$ cat src/rtl/pe_cell_apb_pkg.sv
// Shared types for the pe_cell APB initiator.
// State encoding, command/response bundles, default widths.
package pe_cell_apb_pkg;

  localparam int DEF_WID_BUS  = 32;
  localparam int DEF_WID_ADDR = 8;
  localparam int DEF_TIMEOUT  = 16;

  typedef enum logic [1:0] {
    IDLE,
    SETUP,
    ACCESS,
    RESP
  } apb_state_e;

  typedef struct packed {
    logic                    write;
    logic [DEF_WID_ADDR-1:0] addr;
    logic [DEF_WID_BUS-1:0]  wdata;
  } apb_cmd_t;

  typedef struct packed {
    logic [DEF_WID_BUS-1:0] rdata;
    logic                   err;
  } apb_rsp_t;

endpackage

$ cat src/rtl/pe_cell_apb_master_if.sv
// Command/response channels and APB bus of the pe_cell initiator.
// master: the initiator block; slave: host plus APB target side.
interface pe_cell_apb_master_if
  import pe_cell_apb_pkg::*;
#(
  parameter int WID_BUS  = DEF_WID_BUS,
  parameter int WID_ADDR = DEF_WID_ADDR
) ();

  logic                cmd_valid;
  logic                cmd_ready;
  logic                cmd_write;
  logic [WID_ADDR-1:0] cmd_addr;
  logic [WID_BUS-1:0]  cmd_wdata;

  logic                rsp_valid;
  logic                rsp_ready;
  logic [WID_BUS-1:0]  rsp_rdata;
  logic                rsp_err;

  logic                psel;
  logic                penable;
  logic                pwrite;
  logic [WID_ADDR-1:0] paddr;
  logic [WID_BUS-1:0]  pwdata;
  logic [WID_BUS-1:0]  prdata;
  logic                pready;

  modport master (
    input  cmd_valid, cmd_write, cmd_addr, cmd_wdata,
    output cmd_ready,
    output rsp_valid, rsp_rdata, rsp_err,
    input  rsp_ready,
    output psel, penable, pwrite, paddr, pwdata,
    input  prdata, pready
  );

  modport slave (
    output cmd_valid, cmd_write, cmd_addr, cmd_wdata,
    input  cmd_ready,
    input  rsp_valid, rsp_rdata, rsp_err,
    output rsp_ready,
    input  psel, penable, pwrite, paddr, pwdata,
    output prdata, pready
  );

endinterface

$ cat src/rtl/pe_cell_apb_master.sv
// APB initiator for the pe_cell register port.
// One command at a time, wait states bounded by a timeout.
module pe_cell_apb_master
  import pe_cell_apb_pkg::*;
#(
  parameter int WID_BUS  = DEF_WID_BUS,
  parameter int WID_ADDR = DEF_WID_ADDR,
  parameter int TIMEOUT  = DEF_TIMEOUT
) (
  input  logic                 clk,
  input  logic                 rst_n,
  pe_cell_apb_master_if.master bus,
  output logic                 busy
);

  localparam int CW =
    (TIMEOUT > 0) ? $clog2(TIMEOUT + 1) : 1;
  localparam logic [CW-1:0] CNT_SAT  = {CW{1'b1}};
  localparam logic [CW-1:0] CNT_LAST =
    CW'((TIMEOUT > 0) ? TIMEOUT - 1 : 0);

  apb_state_e          state_q, state_d;
  logic                psel_q, psel_d;
  logic                penable_q, penable_d;
  logic                pwrite_q, pwrite_d;
  logic [WID_ADDR-1:0] paddr_q, paddr_d;
  logic [WID_BUS-1:0]  pwdata_q, pwdata_d;
  logic                rsp_valid_q, rsp_valid_d;
  logic                rsp_err_q, rsp_err_d;
  logic [WID_BUS-1:0]  rsp_rdata_q, rsp_rdata_d;
  logic                cmd_ready_q, cmd_ready_d;
  logic [CW-1:0]       cnt_q, cnt_d;

  // State, bus and response registers.
  always_ff @(posedge clk or negedge rst_n) begin
    if (!rst_n) begin
      state_q     <= IDLE;
      psel_q      <= 1'b0;
      penable_q   <= 1'b0;
      pwrite_q    <= 1'b0;
      paddr_q     <= '0;
      pwdata_q    <= '0;
      rsp_valid_q <= 1'b0;
      rsp_err_q   <= 1'b0;
      rsp_rdata_q <= '0;
      cmd_ready_q <= 1'b0;
      cnt_q       <= '0;
    end else begin
      state_q     <= state_d;
      psel_q      <= psel_d;
      penable_q   <= penable_d;
      pwrite_q    <= pwrite_d;
      paddr_q     <= paddr_d;
      pwdata_q    <= pwdata_d;
      rsp_valid_q <= rsp_valid_d;
      rsp_err_q   <= rsp_err_d;
      rsp_rdata_q <= rsp_rdata_d;
      cmd_ready_q <= cmd_ready_d;
      cnt_q       <= cnt_d;
    end
  end

  // Next state: SETUP, ACCESS with wait/timeout, RESP.
  always_comb begin
    state_d     = state_q;
    psel_d      = psel_q;
    penable_d   = penable_q;
    pwrite_d    = pwrite_q;
    paddr_d     = paddr_q;
    pwdata_d    = pwdata_q;
    rsp_valid_d = rsp_valid_q;
    rsp_err_d   = rsp_err_q;
    rsp_rdata_d = rsp_rdata_q;
    cmd_ready_d = cmd_ready_q;
    cnt_d       = cnt_q;
    unique case (state_q)
      IDLE: begin
        cmd_ready_d = 1'b1;
        if (bus.cmd_valid && cmd_ready_q) begin
          paddr_d     = bus.cmd_addr;
          pwrite_d    = bus.cmd_write;
          pwdata_d    = bus.cmd_write ?
                        bus.cmd_wdata : '0;
          psel_d      = 1'b1;
          penable_d   = 1'b0;
          cmd_ready_d = 1'b0;
          state_d     = SETUP;
        end
      end
      SETUP: begin
        penable_d = 1'b1;
        cnt_d     = '0;
        state_d   = ACCESS;
      end
      ACCESS: begin
        if (bus.pready) begin
          psel_d      = 1'b0;
          penable_d   = 1'b0;
          rsp_rdata_d = pwrite_q ? '0 : bus.prdata;
          rsp_err_d   = 1'b0;
          rsp_valid_d = 1'b1;
          state_d     = RESP;
        end else if (TIMEOUT > 0 &&
                     cnt_q == CNT_LAST) begin
          psel_d      = 1'b0;
          penable_d   = 1'b0;
          rsp_rdata_d = '0;
          rsp_err_d   = 1'b1;
          rsp_valid_d = 1'b1;
          state_d     = RESP;
        end else if (cnt_q != CNT_SAT) begin
          cnt_d = cnt_q + 1'b1;
        end
      end
      RESP: begin
        if (bus.rsp_ready) begin
          rsp_valid_d = 1'b0;
          rsp_err_d   = 1'b0;
          cmd_ready_d = 1'b1;
          state_d     = IDLE;
        end
      end
      default: state_d = IDLE;
    endcase
  end

  assign bus.cmd_ready = cmd_ready_q;
  assign bus.rsp_valid = rsp_valid_q;
  assign bus.rsp_err   = rsp_err_q;
  assign bus.rsp_rdata = rsp_rdata_q;
  assign bus.psel      = psel_q;
  assign bus.penable   = penable_q;
  assign bus.pwrite    = pwrite_q;
  assign bus.paddr     = paddr_q;
  assign bus.pwdata    = pwdata_q;
  assign busy          = (state_q != IDLE);

endmodule

$ cat src/flat_wrapper.sv
// flat-port wrapper written by rule: the top's interface ports become plain ports
module pe_cell_apb_master_flat import pe_cell_apb_pkg::*;
#(
  parameter int WID_BUS  = DEF_WID_BUS,
  parameter int WID_ADDR = DEF_WID_ADDR,
  parameter int TIMEOUT  = DEF_TIMEOUT
)
  (clk, rst_n, busy, bus_cmd_valid, bus_cmd_write, bus_cmd_addr, bus_cmd_wdata, bus_cmd_ready, bus_rsp_valid, bus_rsp_rdata, bus_rsp_err, bus_rsp_ready, bus_psel, bus_penable, bus_pwrite, bus_paddr, bus_pwdata, bus_prdata, bus_pready);
  pe_cell_apb_master_if #(.WID_BUS(WID_BUS), .WID_ADDR(WID_ADDR)) bus_i ();
  input  logic clk;
  input  logic rst_n;
  output logic busy;
  input wire logic [$bits(bus_i.cmd_valid)-1:0] bus_cmd_valid;
  input wire logic [$bits(bus_i.cmd_write)-1:0] bus_cmd_write;
  input wire logic [$bits(bus_i.cmd_addr)-1:0] bus_cmd_addr;
  input wire logic [$bits(bus_i.cmd_wdata)-1:0] bus_cmd_wdata;
  output wire logic [$bits(bus_i.cmd_ready)-1:0] bus_cmd_ready;
  output wire logic [$bits(bus_i.rsp_valid)-1:0] bus_rsp_valid;
  output wire logic [$bits(bus_i.rsp_rdata)-1:0] bus_rsp_rdata;
  output wire logic [$bits(bus_i.rsp_err)-1:0] bus_rsp_err;
  input wire logic [$bits(bus_i.rsp_ready)-1:0] bus_rsp_ready;
  output wire logic [$bits(bus_i.psel)-1:0] bus_psel;
  output wire logic [$bits(bus_i.penable)-1:0] bus_penable;
  output wire logic [$bits(bus_i.pwrite)-1:0] bus_pwrite;
  output wire logic [$bits(bus_i.paddr)-1:0] bus_paddr;
  output wire logic [$bits(bus_i.pwdata)-1:0] bus_pwdata;
  input wire logic [$bits(bus_i.prdata)-1:0] bus_prdata;
  input wire logic [$bits(bus_i.pready)-1:0] bus_pready;
  assign bus_i.cmd_valid = bus_cmd_valid;
  assign bus_i.cmd_write = bus_cmd_write;
  assign bus_i.cmd_addr = bus_cmd_addr;
  assign bus_i.cmd_wdata = bus_cmd_wdata;
  assign bus_cmd_ready = bus_i.cmd_ready;
  assign bus_rsp_valid = bus_i.rsp_valid;
  assign bus_rsp_rdata = bus_i.rsp_rdata;
  assign bus_rsp_err = bus_i.rsp_err;
  assign bus_i.rsp_ready = bus_rsp_ready;
  assign bus_psel = bus_i.psel;
  assign bus_penable = bus_i.penable;
  assign bus_pwrite = bus_i.pwrite;
  assign bus_paddr = bus_i.paddr;
  assign bus_pwdata = bus_i.pwdata;
  assign bus_i.prdata = bus_prdata;
  assign bus_i.pready = bus_pready;
  pe_cell_apb_master #(.WID_BUS(WID_BUS), .WID_ADDR(WID_ADDR), .TIMEOUT(TIMEOUT)) u_core (.clk(clk), .rst_n(rst_n), .bus(bus_i), .busy(busy));
endmodule
$ cat config.mk
export PLATFORM = ihp-sg13g2
export DESIGN_NAME = pe_cell_apb_master_flat
export DESIGN_NICKNAME = d
export VERILOG_FILES = /design/src/rtl/pe_cell_apb_pkg.sv /design/src/rtl/pe_cell_apb_master_if.sv /design/src/rtl/pe_cell_apb_master.sv /design/src/flat_wrapper.sv
export SDC_FILE = /design/constraint.sdc
export NUM_CORES = 1
export LEC_CHECK = 0
export ABC_AREA = 1
export BUFFER_PORTS_ARGS = -buffer_cell sg13g2_buf_2
export CELL_PAD_IN_SITES_DETAIL_PLACEMENT = 1
export CELL_PAD_IN_SITES_GLOBAL_PLACEMENT = 2
export CORE_UTILIZATION = 28
export DETAILED_ROUTE_END_ITERATION = 8
export HOLD_SLACK_MARGIN = 0.1
export PLACE_DENSITY_LB_ADDON = 0.3
export SETUP_SLACK_MARGIN = 0.1
export SLEW_MARGIN = 30
export SYNTH_ARGS = -nofsm -noshare
export SYNTH_HDL_FRONTEND = slang
export SYNTH_SLANG_ARGS = --single-unit
$ cat constraint.sdc
create_clock -name clk -period 0.8 [get_ports clk]
set_input_delay 0.12 -clock clk [delete_from_list [all_inputs] [get_ports clk]]
set_output_delay 0.12 -clock clk [all_outputs]
set_load 0.02 [all_outputs]
==> results.py, run 1 <==
metrics = {
    "final_layout": {
        "finalNetCount": 848,
        "drive_gt1_frac": 0.476,
        "syn_to_final_growth_pct": 102,
        "fill_cells": 1424,
        "layout.cell_area.non_filler_sq_um": 13200,
        "insertedDiodeCount": 0,
    },
    "min_path": {
        "hold_class": "in2reg",
    },
    "clock_tree": {
        "cts.htree.levels": 4,
        "worstSkewPairLatency_ps": 300,
        "clock_pin_slew_of_the_registers_on_the_worst_case_setup_and_hold_paths_ps": 30,
        "cts_made_buffers": 17,
        "cts.root.buffer_cell": "buf_8",
        "cts_tree": "done",
        "numClockSinks": 85,
        "clk_path_buf_depth": 2,
    },
    "logic_synthesis": {
        "syn-num-nets": 454,
        "netlist_area_sq_um": 6540,
        "synth_area_per_cell_sq_um": 17.4,
        "ys.warnings.count": 1,
        "yosysUniqueCellTypes": 19,
        "netlist.area_leader.share": 0.637,
        "dominantRegCellSynth": "dfrbpq_1",
        "ys_seq_elements": 85,
        "synth_common_cells": "nand2_1, dfrbpq_1, inv_1",
        "synth.largest_area_cell": "dfrbpq_1",
        "synth_sequential_area_ratio": 0.637,
        "ys_top_cells_by_area": "dfrbpq_1, nand2_1, nand4_1",
        "synth_most_common_cell": "nand2_1",
        "synth_cells": 376,
    },
    "timing": {
        "fin_crit_ps": 977,
        "final.setup.tns_ps": -8730,
        "post-route-period-util": 1.22,
        "slew_headroom": 0.931,
        "timing.final.ws_setup_ps": -177,
        "drv_slew": 0,
        "number_of_max_fanout_violations_in_the_final_report": 1,
        "timing.final.hold_violations": 0,
        "max_slew.worst_pin.slew_ps": 173,
        "fmax_mhz": 1020,
        "skew_ps": 3.07,
        "holdWs_ps": 124,
        "rsz0062_at_grt": "true",
        "setup_viol": 85,
    },
    "worst_setup_path": {
        "worst_ep_arrival_time_ps": 1130,
        "worst_endpoint_required_time_ps": 960,
        "crit-reg2reg-launch": "u_core.state_q[0]",
        "critical_path_peak_fanout": 5,
        "slowest_delay_ps": 190,
        "cpMaxStageDelayCell": "dfrbpq_2",
        "cpMostUsedCell": "nor2_2",
        "crit_startpoint": "u_core.state_q[0]",
        "r2r_slack_ps": -180,
        "endpoint": "u_core.bus.pwdata[21]",
        "start_kind": "register",
        "setup.worst_path.class": "reg2reg",
        "worstSetupEndpointType": "register",
        "timing.rr.end": "u_core.bus.pwdata[21]",
        "r2r_cells": 7,
        "cp_cell_sequence": "nor2_2, inv_4, nor2_2, nand2_2, buf_8, buf_4, o21ai_1",
    },
    "job": {
        "maxCapViolCount": 0,
    },
    "power": {
        "vdd.ir_drop.worst_mv": 40.8,
        "power.total_mw": 23.4,
        "static-leakage-power_nw": 698,
        "power_per_cell_area_nw_per_um2": 1770,
    },
    "floorplan": {
        "core_area_sq_um": 23000,
        "num_rows": 40,
        "well_tap_cells": 0,
        "chipHeight_microns": 188,
        "starting_density_of_the_core": 0.284,
        "design.die.area_sq_um": 35300,
        "die_w_microns": 188,
        "top_level_ports": 157,
    },
    "run_status": {
        "outcome": "finished, violations left",
        "failed_checks": "fanout limit, setup timing",
    },
    "detailed_routing": {
        "vias": 3944,
        "viasPerCell": 5.04,
        "drt_iter0_markers": 191,
        "route.detailed.wl_per_inst_microns": 27.4,
        "postRouteAntennaNets": 0,
        "remaining_drc_errors": 0,
        "drt-total-wl_microns": 21500,
        "drt_pre_antenna_iters": 4,
    },
    "global_route": {
        "maximum_number_of_pins_on_one_net_before_global_route_repair": 17,
        "antenna_violations_before_repair": 0,
        "overflow": 0,
        "grt_pass1_vias": 4331,
        "grt_pass1_wl_microns": 31500,
        "global_route.usage.total": 0.0798,
    },
    "place": {
        "post-place-ws_ps": -141,
        "port-buffer-count": 156,
        "dpl_wire_length_microns": 14200,
        "gp_routability_congestion": 0.554,
        "postPlaceCellArea_sq_um": 8690,
    },
}
==> worst min path at each step <==
stage / startpoint / to / slack (ps) / cells after the start
finish: bus_cmd_valid / u_core.bus.cmd_ready / 120 / 4
global route: bus_cmd_valid / u_core.bus.cmd_ready / 120 / 4
CTS: bus_cmd_write / u_core.bus.pwdata[27] / 40 / 3
detailed placement: u_core.bus.rsp_rdata[6] / u_core.bus.rsp_rdata[6] / 280 / 2
global placement: u_core.bus.rsp_rdata[22] / u_core.bus.rsp_rdata[22] / 270 / 2
floorplan: rst_n / u_core.bus.paddr[0] / 220 / 0
==> state kept, by name, indices dropped and copies added (netlist names) <==
signal / flops
u_core.bus.cmd_ready: 1
u_core.bus.paddr: 8
u_core.bus.penable: 1
u_core.bus.psel: 1
u_core.bus.pwdata: 32
u_core.bus.pwrite: 1
u_core.bus.rsp_err: 1
u_core.bus.rsp_rdata: 32
u_core.bus.rsp_valid: 1
u_core.cnt_q: 5
u_core.state_q: 2
==> placed cells by master (no fill, tap or decap), types with 4 or more instances in the layout <==
| master | netlist | routed |
|---|---|---|
| nand4_1 | 32 | 32 |
| inv_1 | 47 | 56 |
| buf_1 | 13 | 119 |
| nor2_1 | 7 | 5 |
| nand2_2 | 1 | 54 |
| dfrbpq_2 | 0 | 82 |
| buf_16 | 0 | 24 |
| buf_8 | 1 | 98 |
| mux2_1 | 8 | 8 |
| buf_2 | 4 | 95 |
| nand3_1 | 4 | 4 |
| buf_4 | 3 | 8 |
| nand2_1 | 120 | 67 |
| dlygate4sd3_1 | 0 | 73 |
| o21ai_1 | 37 | 37 |
| nor2_2 | 2 | 4 |
==> cells by family (layout without fill, tap and decap cells) <==
group,count (synthesis),in the layout,synth area share
simple gates,172,172,0.213
flops,85,85,0.637
buf+inv,71,478,0.0727
compound gates,40,40,0.0555
mux,8,8,0.0222
==> metal layers <==
metal / vias up / track usage / wire length (microns)
Metal1: 2080 / - / -
Metal2: 1808 / 0.208 / 12400
Metal3: 56 / 0.118 / 8640
Metal4: 0 / 0.00402 / 454
Metal5: - / 0 / 0
==> layout make-up <==
type                            count  area (sq um)  share of cell area
Sequential cell                    85          4310               0.326
Multi-Input combinational cell    220          2120               0.160
Timing Repair Buffer              396          5660               0.428
Clock buffer                       21           778              0.0589
Inverter                           50           288              0.0218
Clock inverter                     11          59.9             0.00453
==> power breakdown <==
| part | switching, mW | internal [mW] | total, mW |
|---|---|---|---|
| Clock | 1.41 | 3.09 | 4.50 |
| Combinational | 3.73 | 5.76 | 9.49 |
| Sequential | 0.920 | 8.50 | 9.42 |
| Total | 6.06 | 17.4 | 23.4 |
==> timing repair <==
item,4_1_cts,5_1_grt
gates resized for setup,213,28
setup buffers,57,32
endpoints found under the setup margin,163,163
hold buffers,73,0
endpoints found under the hold margin,74,0
pin swaps,9,10
cloned,0,0
==> critical path: cells and delay by family (launching register included) <==
family | cells | cell delay, ps
compound gates | 1 | 110
buf+inv | 3 | 240
flops | 1 | 190
simple gates | 3 | 300
==> metrics by stage <==
stage | instances | utilization
finish | 783 | 0.574
global route | 783 | 0.574
CTS | 751 | 0.557
detailed placement | 589 | 0.378
global placement | 589 | 0.378
floorplan | 376 | -
Power figures use the tool's default switching activity.
==> inputs of run 2 (changes only) <==
--- a/config.mk
+++ b/config.mk
@@ -9,7 +9,8 @@
 export BUFFER_PORTS_ARGS = -buffer_cell sg13g2_buf_2
 export CELL_PAD_IN_SITES_DETAIL_PLACEMENT = 1
 export CELL_PAD_IN_SITES_GLOBAL_PLACEMENT = 2
-export CORE_UTILIZATION = 28
+export CORE_MARGIN = 20
+export CORE_UTILIZATION = 31
 export DETAILED_ROUTE_END_ITERATION = 8
 export HOLD_SLACK_MARGIN = 0.1
 export PLACE_DENSITY_LB_ADDON = 0.3
==> constraint.sdc (replaced) <==
create_clock -name clk -period 1 [get_ports clk]
set_input_delay 0.15 -clock clk [delete_from_list [all_inputs] [get_ports clk]]
set_output_delay 0.15 -clock clk [all_outputs]
set_load 0.02 [all_outputs]
==> run 2 against run 1 <==
The run ends with fanout limit unresolved. Clock skew increased by 1.0 ps. Maximum frequency grew 7.7%. Combinational power down 49%. Critical path depth unchanged. Worst setup slack improved by 270 ps. Sequential power down 25%. Largest power group is now registers. Utilization down 2.4 points. Via count fell by 8.4%. Critical endpoint is now u_core.bus.pwdata[23]. Clock-buffer cell count decreased by 4.
==> results.py, run 2 (same netlist as run 1, synthesis figures left out) <==
metrics = {
    "run_status": {
        "outcome": "finished, violations left",
        "failed_checks": "fanout limit",
    },
    "global_route": {
        "antenna_violations_before_repair": 0,
        "global_route.usage.total": 0.0748,
        "global_route.usage.metal3": 0.117,
        "metal2_usage_in_global_routing": 0.190,
        "grt_pass1_wl_microns": 28300,
        "overflow": 0,
        "grt_pass1_vias": 3982,
        "maximum_number_of_pins_on_one_net_before_global_route_repair": 17,
        "grt_use_metal4": 0,
        "globalRoute.busiestLayer": "Metal2",
    },
    "floorplan": {
        "die_w_microns": 185,
        "design.die.area_sq_um": 34300,
        "chipHeight_microns": 185,
        "num_rows": 37,
        "core_area_sq_um": 20300,
        "top_level_ports": 157,
        "starting_density_of_the_core": 0.323,
        "well_tap_cells": 0,
    },
    "timing": {
        "drv_slew": 0,
        "timing.final.hold_violations": 0,
        "fmax_mhz": 1100,
        "skew_ps": 4.09,
        "number_of_max_fanout_violations_in_the_final_report": 1,
        "setup_viol": 0,
        "rsz0062_at_grt": "true",
        "max_slew.worst_pin.slew_ps": 189,
        "post-route-period-util": 0.907,
        "fin_crit_ps": 907,
        "timing.final.ws_setup_ps": 93.1,
        "final.setup.tns_ps": 0,
        "slew_headroom": 0.925,
    },
    "clock_tree": {
        "worstSkewPairLatency_ps": 290,
        "cts_tree": "done",
        "cts.root.buffer_cell": "buf_8",
        "cts_made_buffers": 17,
        "holdBufCountCts": 73,
        "clk_path_buf_depth": 2,
        "numClockSinks": 85,
        "cts.htree.levels": 4,
        "clock_pin_slew_of_the_registers_on_the_worst_case_setup_and_hold_paths_ps": 30,
    },
    "detailed_routing": {
        "remaining_drc_errors": 0,
        "route.detailed.wl_per_inst_microns": 27.4,
        "drt-total-wl_microns": 19300,
        "viasPerCell": 5.12,
        "postRouteAntennaNets": 0,
        "drt_pre_antenna_iters": 4,
        "drt_iter0_markers": 132,
        "vias": 3611,
    },
    "final_layout": {
        "syn_to_final_growth_pct": 70.5,
        "mostFrequentLayoutCells": "buf_2, dfrbpq_1, dlygate4sd3_1",
        "fill_cells": 1284,
        "drive_gt1_frac": 0.404,
        "finalNetCount": 774,
        "insertedDiodeCount": 0,
        "layout.cells.most_common": "buf_2",
    },
    "worst_setup_path": {
        "crit_startpoint": "u_core.state_q[0]",
        "worst_endpoint_required_time_ps": 1160,
        "crit-reg2reg-launch": "u_core.state_q[0]",
        "setup.worst_path.class": "reg2reg",
        "worstSetupEndpointType": "register",
        "worst_ep_arrival_time_ps": 1070,
        "start_kind": "register",
        "critical_path_peak_fanout": 8,
    },
    "power": {
        "static-leakage-power_nw": 618,
        "vdd.ir_drop.worst_mv": 31.2,
        "power_per_cell_area_nw_per_um2": 1390,
        "power.total_mw": 15.5,
    },
    "min_path": {
        "hold_class": "in2reg",
        "timing.hold.worst.start": "bus_cmd_valid",
    },
    "place": {
        "dpl_wire_length_microns": 14400,
        "gp_routability_congestion": 0.574,
        "port-buffer-count": 156,
        "post-place-ws_ps": 37.5,
    },
    "job": {
        "maxCapViolCount": 0,
    },
}
run 2: where the power goes:
part | internal [mW] | switching, mW
logic | 2.28 | 2.55
clock network | 2.42 | 1.12
registers | 6.56 | 0.528
run 2: cell type report:
| class | count | area, sq um | share of cell area |
|---|---|---|---|
| clock inverter | 11 | 59.9 | 0.00537 |
| sequential | 85 | 4170 | 0.374 |
| clock buffer | 17 | 749 | 0.0672 |
| inverter | 50 | 283 | 0.0254 |
| timing repair buffer | 322 | 3790 | 0.340 |
| multi-input combinational | 220 | 2090 | 0.188 |
run 2: repair_timing:
item,in CTS,in global routing
setup buffers,21,6
pin swaps,5,10
resized for setup,21,69
setup endpoints to repair,75,80
hold endpoints to repair,72,1
run 2: per-stage QoR:
step                instances  instance area, sq um  utilization  hold slack, ps
floorplan                 376                  6540            -             247
global placement          577                  8480        0.418             271
detailed placement        577                  8480        0.418             274
CTS                       699                 10700        0.529             107
global route              705                 11100        0.550            94.8
finish                    705                 11100        0.550            96.3
run 2: final timing paths:
kind | end | slack, ps | cells after the start
setup / recovery | u_core.bus.pwdata[23] | 90 | 7
hold reg to reg | u_core.bus.rsp_rdata[27] | 280 | 2
max in group asynchronous | u_core.bus.penable | 540 | 3
setup reg to reg | u_core.bus.pwdata[23] | 90 | 7
min in group asynchronous | u_core.bus.pwdata[6] | 150 | 1
hold / removal | u_core.bus.cmd_ready | 100 | 4
run 2: per-layer routing:
metal / wire, microns / up-vias
Metal3: 8520 / 33
Metal1: - / 1926
Metal2: 10600 / 1652
Metal4: 215 / 0
Metal5: 0 / -
run 2: worst max-delay path, cell delays in order (launching register included):
cell      delay [ps]
dfrbpq_2         190
nor2_2            70
inv_2             50
nor2_2           100
nand2_2          100
buf_2            100
buf_8             80
o21ai_1           80
==> inputs of run 3 (changes only) <==
--- a/config.mk
+++ b/config.mk
@@ -7,7 +7,7 @@
 export LEC_CHECK = 0
 export ABC_AREA = 1
 export BUFFER_PORTS_ARGS = -buffer_cell sg13g2_buf_2
-export CELL_PAD_IN_SITES_DETAIL_PLACEMENT = 1
+export CELL_PAD_IN_SITES_DETAIL_PLACEMENT = 2
 export CELL_PAD_IN_SITES_GLOBAL_PLACEMENT = 2
 export CORE_MARGIN = 20
 export CORE_UTILIZATION = 31
==> run 3 against run 2 <==
The run still ends with fanout limit unresolved. Register-to-register slack lost 40 ps. Utilization grew 0.33 points. Highest routed layer unchanged. Routed wire length grew 18%. Via count grew 1.6%. Clock skew grew 0.53 ps. Non-clock buffer count shrank 6. Die area is the same. Combinational power grew 5.6%. Sequential power grew 1%. Global-route usage grew 1.3 points. Clock-buffer cell count is the same.
==> results.py, run 3 (same netlist as run 1, synthesis figures left out) <==
metrics = {
    "worst_setup_path": {
        "r2r_slack_ps": 60,
        "worst_ep_arrival_time_ps": 1110,
        "timing.rr.end": "u_core.bus.rsp_rdata[4]",
        "crit-reg2reg-launch": "u_core.state_q[0]",
        "r2r_cells": 7,
        "critical_path_peak_fanout": 4,
        "start_kind": "register",
        "worstSetupEndpointType": "register",
        "setup.worst_path.class": "reg2reg",
        "worst_endpoint_required_time_ps": 1170,
    },
    "place": {
        "post-place-ws_ps": -16.3,
        "gp_routability_congestion": 0.574,
        "postPlaceCellArea_sq_um": 8480,
        "port-buffer-count": 156,
        "dp.cells": 577,
        "dpl_wire_length_microns": 15400,
    },
    "min_path": {
        "hold-path-endpoint": "u_core.bus.cmd_ready",
        "worstHoldPathCells": 4,
        "timing.hold.worst.start": "bus_cmd_valid",
        "hold_class": "in2reg",
    },
    "power": {
        "part_of_the_total_power_dissipated_in_combinational_logic": 0.323,
        "p_sw_mw": 4.47,
        "power_per_cell_area_nw_per_um2": 1410,
        "switching_share": 0.283,
        "power_frac_seq": 0.453,
        "vdd.ir_drop.worst_mv": 27.5,
        "clock_network_fraction_of_total_power": 0.224,
        "static-leakage-power_nw": 664,
        "internal_power_mw": 11.3,
    },
    "timing": {
        "fin_crit_ps": 943,
        "setup_viol": 0,
        "fmax_mhz": 1060,
        "rsz0062_at_grt": "true",
        "slew_headroom": 0.914,
        "number_of_max_fanout_violations_in_the_final_report": 1,
        "skew_ps": 4.62,
        "max_slew.worst_pin.slew_ps": 215,
        "post-route-period-util": 0.943,
        "drv_slew": 0,
        "timing.final.ws_setup_ps": 57.3,
        "timing.final.hold_violations": 0,
    },
    "final_layout": {
        "layout.cell_area.non_filler_sq_um": 11200,
        "fin_cells": 699,
        "postLayoutCoreUtil": 0.553,
        "layout.cells.most_common": "buf_2",
        "fill_cells": 1196,
        "mostFrequentLayoutCells": "buf_2, dfrbpq_1, dlygate4sd3_1",
        "drive_gt1_frac": 0.429,
        "insertedDiodeCount": 0,
        "syn_to_final_growth_pct": 71.5,
        "finalNetCount": 768,
    },
    "clock_tree": {
        "clock_pin_slew_of_the_registers_on_the_worst_case_setup_and_hold_paths_ps": 30,
        "cts_tree": "done",
        "cts_made_buffers": 17,
        "cts.htree.levels": 4,
        "clk_path_buf_depth": 2,
        "cts.root.buffer_cell": "buf_8",
        "worstSkewPairLatency_ps": 290,
        "numClockSinks": 85,
    },
    "floorplan": {
        "chipHeight_microns": 185,
        "top_level_ports": 157,
        "well_tap_cells": 0,
        "die_w_microns": 185,
        "num_rows": 37,
        "starting_density_of_the_core": 0.323,
        "design.die.area_sq_um": 34300,
        "core_area_sq_um": 20300,
    },
    "detailed_routing": {
        "remaining_drc_errors": 0,
        "viasPerCell": 5.25,
        "drt_iter0_markers": 133,
        "drt-total-wl_microns": 22800,
        "vias": 3670,
        "drt_pre_antenna_iters": 4,
        "dr_wl_metal3_microns": 9060,
        "postRouteAntennaNets": 0,
        "route.detailed.wl_per_inst_microns": 32.6,
        "wl_metal2_microns": 13500,
        "routed-wl-metal4_microns": 229,
    },
    "global_route": {
        "antenna_violations_before_repair": 0,
        "overflow": 0,
        "global_route.usage.total": 0.0876,
        "grt_pass1_vias": 4203,
        "maximum_number_of_pins_on_one_net_before_global_route_repair": 17,
        "grt_pass1_wl_microns": 32900,
    },
    "run_status": {
        "failed_checks": "fanout limit",
        "outcome": "finished, violations left",
    },
    "job": {
        "maxCapViolCount": 0,
    },
}
## run 3: cell count changes in the layout (fill, tap and decap cells not counted), sizes merged
cell  before  now
buf      266  260
## run 3: final cells by class
| cell class | instances | area, sq um | area share |
|---|---|---|---|
| Inverter | 50 | 283 | 0.0252 |
| Multi-Input combinational cell | 220 | 2150 | 0.192 |
| Clock inverter | 11 | 59.9 | 0.00534 |
| Clock buffer | 17 | 749 | 0.0668 |
| Sequential cell | 85 | 4170 | 0.372 |
| Timing Repair Buffer | 316 | 3800 | 0.339 |
## run 3: routing by layer
metal	part of all wire	vias to the layer above	GRT usage
Metal5	0	-	0
Metal1	-	1914	-
Metal4	0.010	0	0.00158
Metal2	0.59	1730	0.239
Metal3	0.40	26	0.124
## run 3: stage by stage
stage / total power [mW] / setup TNS [ps] / hold WS [ps]
detailed placement: 11.2 / -24.2 / 280
global placement: 11.0 / 0 / 271
floorplan: 8.95 / 0 / 247
global route: 16.5 / -13.5 / 128
finish: 15.8 / 0 / 129
CTS: 15.3 / 0 / 113
## run 3: worst max-delay path by stage
| stage | start | end | slack, ps |
|---|---|---|---|
| after global routing | u_core.state_q[0] | u_core.bus.rsp_rdata[0] | -10 |
| after CTS | u_core.state_q[0] | u_core.bus.pwdata[25] | 50 |
| after global placement | u_core.cnt_q[3] | u_core.bus.rsp_rdata[27] | 50 |
| after detailed placement | u_core.state_q[0] | u_core.bus.pwdata[10] | -20 |
| after floorplan | u_core.state_q[1] | u_core.bus.pwdata[0] | 100 |
| final | u_core.state_q[0] | u_core.bus.rsp_rdata[4] | 60 |
## run 3: critical path, stage by stage (launching register included)
cell and delay, ps:
dfrbpq_2 190, inv_2 50, nand2_2 90, inv_4 60
buf_2 110, buf_2 100, nand4_1 150, nand2_2 60
## run 3: power groups by stage
stage	Combinational (mW)	Sequential, mW	Clock (mW)
after floorplan	1.24	7.71	0
after global placement	3.97	7.05	0
after detailed placement	4.13	7.07	0
after CTS	4.67	7.08	3.60
after global routing	5.51	7.26	3.71
final	5.10	7.16	3.54
## run 3: what timing repair did
| item | CTS | global route |
|---|---|---|
| pin swaps | 8 | 7 |
| endpoints found under the hold margin | 72 | 0 |
| resized for setup | 42 | 67 |
| endpoints found under the setup margin | 80 | 84 |
| hold buffers | 73 | 0 |
| setup buffers | 17 | 4 |
